`src/rtl/sif_reduce_pkg.sv`:
```
// sif_reduce_pkg: shared fp16 width and FSM state encoding for the packet reducer
package sif_reduce_pkg;
  localparam int FP16_W = 16;
  typedef enum logic [2:0] {IDLE, FETCH, ISSUE, WAIT, OUT} state_e;
endpackage

```
`src/rtl/sif_pair_issue.sv`:
```
// sif_pair_issue: offers the A and B adder operands once each per addition and
// reports when both have been accepted, in whichever order or cycle they land.
module sif_pair_issue (
  input  logic clk,
  input  logic rst_n,
  input  logic act_i,
  input  logic a_rdy_i,
  input  logic b_rdy_i,
  output logic a_vld_o,
  output logic b_vld_o,
  output logic done_o
);
  logic a_done_q, a_done_d, b_done_q, b_done_d, a_fire, b_fire;
  always_comb begin
    a_vld_o  = act_i & ~a_done_q;
    b_vld_o  = act_i & ~b_done_q;
    a_fire   = a_vld_o & a_rdy_i;
    b_fire   = b_vld_o & b_rdy_i;
    done_o   = act_i & (a_done_q | a_fire) & (b_done_q | b_fire);
    a_done_d = done_o ? 1'b0 : (a_done_q | a_fire);
    b_done_d = done_o ? 1'b0 : (b_done_q | b_fire);
  end
  always_ff @(posedge clk or negedge rst_n) begin
    if (!rst_n) begin
      a_done_q <= 1'b0;
      b_done_q <= 1'b0;
    end else begin
      a_done_q <= a_done_d;
      b_done_q <= b_done_d;
    end
  end
endmodule

```
`src/rtl/sif_half_fp_reduce.sv`:
```
// sif_half_fp_reduce: sums each fp16 X packet through an external adder.
// Define SIF_REDUCE_CNT_EN to add the per-packet element count output R_cnt.
module sif_half_fp_reduce
  import sif_reduce_pkg::*;
#(
  parameter int CNT_W = 16
) (
  input  logic              clk,
  input  logic              rst_n,
  input  logic              X_vld,
  input  logic [FP16_W-1:0] X_dat,
  input  logic              X_last,
  output logic              X_rdy,
  output logic              ADDA_vld,
  output logic [FP16_W-1:0] ADDA_dat,
  input  logic              ADDA_rdy,
  output logic              ADDB_vld,
  output logic [FP16_W-1:0] ADDB_dat,
  input  logic              ADDB_rdy,
  input  logic              ADDS_vld,
  input  logic [FP16_W-1:0] ADDS_dat,
  output logic              ADDS_rdy,
  output logic              R_vld,
  input  logic              R_rdy,
  output logic [FP16_W-1:0] R_dat
`ifdef SIF_REDUCE_CNT_EN
  ,
  output logic [CNT_W-1:0]  R_cnt
`endif
);
  state_e state_q, state_d;
  logic [FP16_W-1:0] acc_q, acc_d, opb_q, opb_d;
  logic last_q, last_d, x_fire, pair_done;
  if (CNT_W < 1) begin : g_bad_cnt_w
    $error("CNT_W must be at least 1");
  end
  sif_pair_issue u_pair (
    .clk     (clk),
    .rst_n   (rst_n),
    .act_i   (state_q == ISSUE),
    .a_rdy_i (ADDA_rdy),
    .b_rdy_i (ADDB_rdy),
    .a_vld_o (ADDA_vld),
    .b_vld_o (ADDB_vld),
    .done_o  (pair_done)
  );
  assign ADDA_dat = acc_q;
  assign ADDB_dat = opb_q;
  assign R_dat    = acc_q;
  // State resets asynchronously to IDLE, so X_rdy alone needs gating while rst_n is low.
  always_comb begin
    state_d  = state_q;
    acc_d    = acc_q;
    opb_d    = opb_q;
    last_d   = last_q;
    X_rdy    = rst_n & ((state_q == IDLE) | (state_q == FETCH));
    ADDS_rdy = state_q == WAIT;
    R_vld    = state_q == OUT;
    x_fire   = X_vld & X_rdy;
    case (state_q)
      IDLE:  if (x_fire) begin
        acc_d   = X_dat;
        state_d = X_last ? OUT : FETCH;
      end
      FETCH: if (x_fire) begin
        opb_d   = X_dat;
        last_d  = X_last;
        state_d = ISSUE;
      end
      ISSUE: if (pair_done) state_d = WAIT;
      WAIT:  if (ADDS_vld) begin
        acc_d   = ADDS_dat;
        state_d = last_q ? OUT : FETCH;
      end
      OUT:   if (R_rdy) state_d = IDLE;
      default: state_d = IDLE;
    endcase
  end
  always_ff @(posedge clk or negedge rst_n) begin
    if (!rst_n) begin
      state_q <= IDLE;
      acc_q   <= '0;
      opb_q   <= '0;
      last_q  <= 1'b0;
    end else begin
      state_q <= state_d;
      acc_q   <= acc_d;
      opb_q   <= opb_d;
      last_q  <= last_d;
    end
  end
`ifdef SIF_REDUCE_CNT_EN
  logic [CNT_W-1:0] cnt_q, cnt_d;
  always_comb
    cnt_d = (state_q == IDLE && x_fire) ? CNT_W'(1) :
            (state_q == FETCH && x_fire && !(&cnt_q)) ? cnt_q + 1'b1 : cnt_q;
  always_ff @(posedge clk or negedge rst_n) begin
    if (!rst_n) cnt_q <= '0;
    else        cnt_q <= cnt_d;
  end
  assign R_cnt = cnt_q;
`endif
endmodule
```
`config.mk`:
```
export PLATFORM = asap7
export DESIGN_NAME = sif_half_fp_reduce
export DESIGN_NICKNAME = d
export VERILOG_FILES = /design/src/rtl/sif_reduce_pkg.sv /design/src/rtl/sif_pair_issue.sv /design/src/rtl/sif_half_fp_reduce.sv
export SDC_FILE = /design/constraint.sdc
export NUM_CORES = 1
export LEC_CHECK = 0
export BUFFER_PORTS_ARGS = -buffer_cell BUFx2_ASAP7_75t_R
export CORE_MARGIN = 1
export CORE_UTILIZATION = 32
export CORNER = TC
export DETAILED_ROUTE_END_ITERATION = 6
export SYNTH_ARGS = -nofsm -noshare
export SYNTH_HDL_FRONTEND = slang
export SYNTH_SLANG_ARGS = --single-unit
```
`constraint.sdc`:
```
# times in ps, capacitances in fF
create_clock -name clk -period 240 [get_ports clk]
set_input_delay 24 -clock clk [delete_from_list [all_inputs] [get_ports clk]]
set_output_delay 24 -clock clk [all_outputs]
set_load 5 [all_outputs]
```
# Word level (Yosys, flattened, before mapping)
# Cells that the tools add are included.
# totals
ff_bits	38
in_bits	40
output_inout_bits	53
# classes
eq_ne	9
mux	13
bitwise	13
n_reduce_logical	5
# ops
operator	n
$mux 16	2
$pmux 16 s2	1
$mux 3	7
$pmux 3 s5	1
$and 1x1->1	8
$ne 2x2->1 const B	4
$eq 3x2->1 const B	2
$reduce_and 5->1	1
$eq 3x1->1 const B	1
$eq 3x3->1 const B	1
$logic_not 3->1	1
$or 1x1->1	3
$reduce_and 3->1	1
$mux 1	2
$ne 2x1->1 const B	1
$not 1->1	2
$reduce_and 2->1	1
$reduce_bool 2->1	1

# Longest topological paths before layout
# depth
ltp_word	8
depth_mapped	7

# Modules after synthesis
# From an unflattened synthesis, not the netlist that was laid out.
# unflattened
cells_unflattened	245
hier_area_um2	32.849
# by_module_without_submodules
module	n_inst	cells_per_inst	area_each_um2
sif_half_fp_reduce	1	231	31.085
sif_pair_issue	1	14	1.764

# Worst setup path after synthesis
# No wires, ideal clock.
# synth_timing
path_type	register -> register
start	register state_q[1]
end	register acc_q[10] (netlist: ADDA_dat[10])
setup_ps	22.2
arrival_ps	219.3
t_required_ps	217.8
path_slack_ps	-1.5
path_stages_with_launch	8
path_buffers	3
path_cell_list	DFFASRHQNx1 -> BUFx4f -> INVx3 -> AND3x1 -> BUFx4f -> BUFx6f -> OAI21x1 -> AOI21x1
# synth_rtl
item	line_no	text
from (decl)	sif_half_fp_reduce.sv:31	state_e state_q, state_d;
from (signal assigned)	sif_half_fp_reduce.sv:86	state_q <= state_d;
$eq 3x2->1 *	--	
named net ADDS_rdy	sif_half_fp_reduce.sv:22	output logic ADDS_rdy,
$ne 2x2->1 (no source line) / $reduce_bool 2->1 (equally long branches)	--	
$reduce_and 3->1 (no source line)	--	
to (signal assigned)	sif_half_fp_reduce.sv:82	acc_q <= '0;
to (signal assigned)	sif_half_fp_reduce.sv:87	acc_q <= acc_d;
to (decl)	sif_half_fp_reduce.sv:32	logic [FP16_W-1:0] acc_q, acc_d, opb_q, opb_d;
# Mark *: on every way through the listed nets, which the timed path passes. The rest lies on a longest branch.
# A chain may end at the register's enable or synchronous reset.

# Worst setup path in the final report
# layout_timing
start	register state_q[0]
end	output port R_vld
# layout_between
elab_chain_cells	1
# layout_rtl
item	line_no	text
$eq 3x3->1	sif_half_fp_reduce.sv:58	R_vld = state_q == OUT;
to (decl)	sif_half_fp_reduce.sv:23	output logic R_vld,
# Every way passes these cells.

==> impl_metrics.yaml <==
logic_synthesis:
  ys_seq_area_share_pct: 43.70
  synth_largest_area_cell: "DFFASRHQNx1"
  avgSynthCellArea_um2: 0.1362
  synth_top_area_share_pct: 43.70
  synth_comb_area_leader: "compound AO/OA/AOI/OAI gates"
  yosys_warnings: 1
  synth-seq-cells: 38
  synth_xor_area_share_pct: 0
  synth_compound_area_share_pct: 26.85
  synth_top_cells_by_area: "DFFASRHQNx1 (44%), OAI21x1 (6.4%), AOI21x1 (6.0%)"
  synth-adder-area-share_pct: 0
  synth.distinct_cells: 30
  yosys.area_share.simple_pct: 14.64
  postSynthCellCount: 242
  synthesis.area_um2: 32.97
critical_path:
  crit_arrival_ps: 231
  crit_type: "flip-flop to primary output"
  required_ps: 216
  crit_fanout: 5
  r2r_slack_ps: -8
  r2r_cells: 7
  end_kind: "primary output"
  critPathLaunchType: "flip-flop"
global_routing:
  grt_usage_pct: 7.000
  grt_max_degree: 25
  grt_first_pass_wirelength_um: 1337
  grt_pass1_vias: 2706
  gr-total-overflow: 0
timing:
  slew_viol_final: 0
  report.final.setup_viol: 20
  tightest_slew_ps: 78.00
  rsz0062_at_grt: "true"
  finalHoldViolations: 0
  slew_headroom_pct: 75.63
  clock_skew_ps: 5.199
  min_period_ps: 254.7
  setup_ws_ps: -14.70
  holdWs_ps: 3.441
  fmaxAchievable_mhz: 3926
  post-route-period-util_pct: 106.1
final_layout:
  fillCellCount: 574
  final_cells: 477
  fin_util_pct: 48.07
  layout_commonest_cell: "BUFx2"
  syn2layout_area_growth_pct: 47.10
  nets: 442
  layout_common_cells: "BUFx2 (118), DFFASRHQNx1 (38), TIEHIx1 (38), INVx1 (37)"
  regArea_um2: 14.41
  multi_input_area_um2: 14.67
  drive_gt1_share_pct: 52.85
  diodes: 0
clocking:
  cts_sinks: 38
  ctsHtreeMaxLevel: 2
  cts_root_buffer: "BUFx2"
  numCtsBuffers: 5
  cts_buffer_depth: 2
  clk_pin_slew_ps: 37
  clock_latency_ps: 54
  cts_tree: "done"
floorplanning:
  dieArea_um2: 147.6
  initial_core_util_pct: 32.68
  die_h_um: 12.15
  die_w_um: 12.15
  rows: 37
  core_area_um2: 100.9
  io_pins: 93
power_and_ir_drop:
  powerDensity_nw_per_um2: 30480
  peakVddDrop_v: 0.007546
  report.power.total_mw: 1.478
  leakage_nw: 39.05
hold_path:
  worstHoldPathType: "primary input to flip-flop"
  min_path_cells: 4
route:
  via_count: 2833
  wirelength_um: 879
  vias_per_cell: 5.939
  post_drt_wl_per_cell_um: 1.843
  dr.pass1.iters: 4
  ant_nets: 0
  drtIter0Drc: 63
  route.detailed.drc: 0
placement:
  placed_cells: 427
  dp_hpwl_um: 612
  post-place-ws_ps: -5.510
  place_congestion: 0.5352
  numPortBuffers: 92
job:
  drv_cap: 0
outcome:
  violations: "setup timing"
  status: "finished, violations left"
## kinds of logic (layout without fill, tap and decap cells)
logic type             Yosys count  in the layout
AO/OA/AOI/OAI                   80             80
buffers and inverters           73            197
flip-flops                      38             38
other                            1             38
AND/OR/NAND/NOR                 50             50
## synth_stat cells, drive strengths merged
master and count:
INV 40, DFFASRHQN 38, BUF 33, AO21 19, NOR2 18, OA21 18, OAI21 18, AOI21 17
OR4 16, AND2 7, AND3 4, AO22 2, NAND2 2, OA211 2, AND4 1, AO32 1
AOI221 1, OA22 1, OAI22 1, OR2 1, OR5 1, TIEHI 1
## worst paths after layout
check                                 start      endpoint
worst max-delay path             state_q[0]         R_vld
worst min-delay path               X_dat[4]   ADDA_dat[4]
worst max register to register   state_q[2]        last_q
worst min register to register  ADDA_dat[9]   ADDA_dat[9]
max in group asynchronous             rst_n  ADDB_dat[13]
min in group asynchronous             rst_n        last_q
## per-stage QoR
| step | cell area [um^2] | TNS [ps] |
|---|---|---|
| after global placement | 42.11 | -3.627 |
| after floorplan | 34.61 | 0 |
| after detailed placement | 42.11 | -11.96 |
| after global routing | 48.49 | -329.6 |
| after CTS | 46.86 | -53.02 |
| final | 48.49 | -126.6 |
## state kept, by name, summed over array words and instances (netlist names)
register	cells
ADDA_dat	16
u_pair.b_done_q	1
state_q	3
ADDB_dat	16
last_q	1
u_pair.a_done_q	1
## timing repair
action / 4_1_cts / 5_1_grt
pin swaps: 3 / 2
cloned: 1 / 3
setup buffers: 13 / 1
hold buffers: 23 / 2
gates resized for setup: 25 / 26
setup endpoints to repair: 22 / 33
endpoints found under the hold margin: 57 / 2
## area by class of cell
| type | instances | area share [%] |
|---|---|---|
| well taps | 74 | 4.450 |
| flip-flops and latches | 38 | 29.71 |
| repair buffers | 149 | 26.67 |
| inverters | 40 | 3.818 |
| clock buffers | 8 | 1.684 |
| multi-input cells | 130 | 30.25 |
| tie cells | 38 | 3.428 |
## critical path, stage by stage, from the launching register on
cell         delay [ps]
DFFASRHQNx1          82
BUFx6f               29
AND2x2               25
AND2x4               21
BUFx6f               18
## report_power, final
group | switching [mW] | leakage, nW | internal [mW]
Clock | 0.0638 | 0.955 | 0.0565
Sequential | 0.0697 | 6.85 | 0.320
Combinational | 0.540 | 31.2 | 0.428
Total | 0.673 | 39.0 | 0.805
## metal layers
layer  global-route usage, %  routed length (um)
M2                     17.30                 371
M3                     12.29                 391
M4                     2.956                  88
M5                     2.112                  28
M6                         0                   0
M7                         0                   0
No activity file was read; power rests on OpenSTA's default activity.
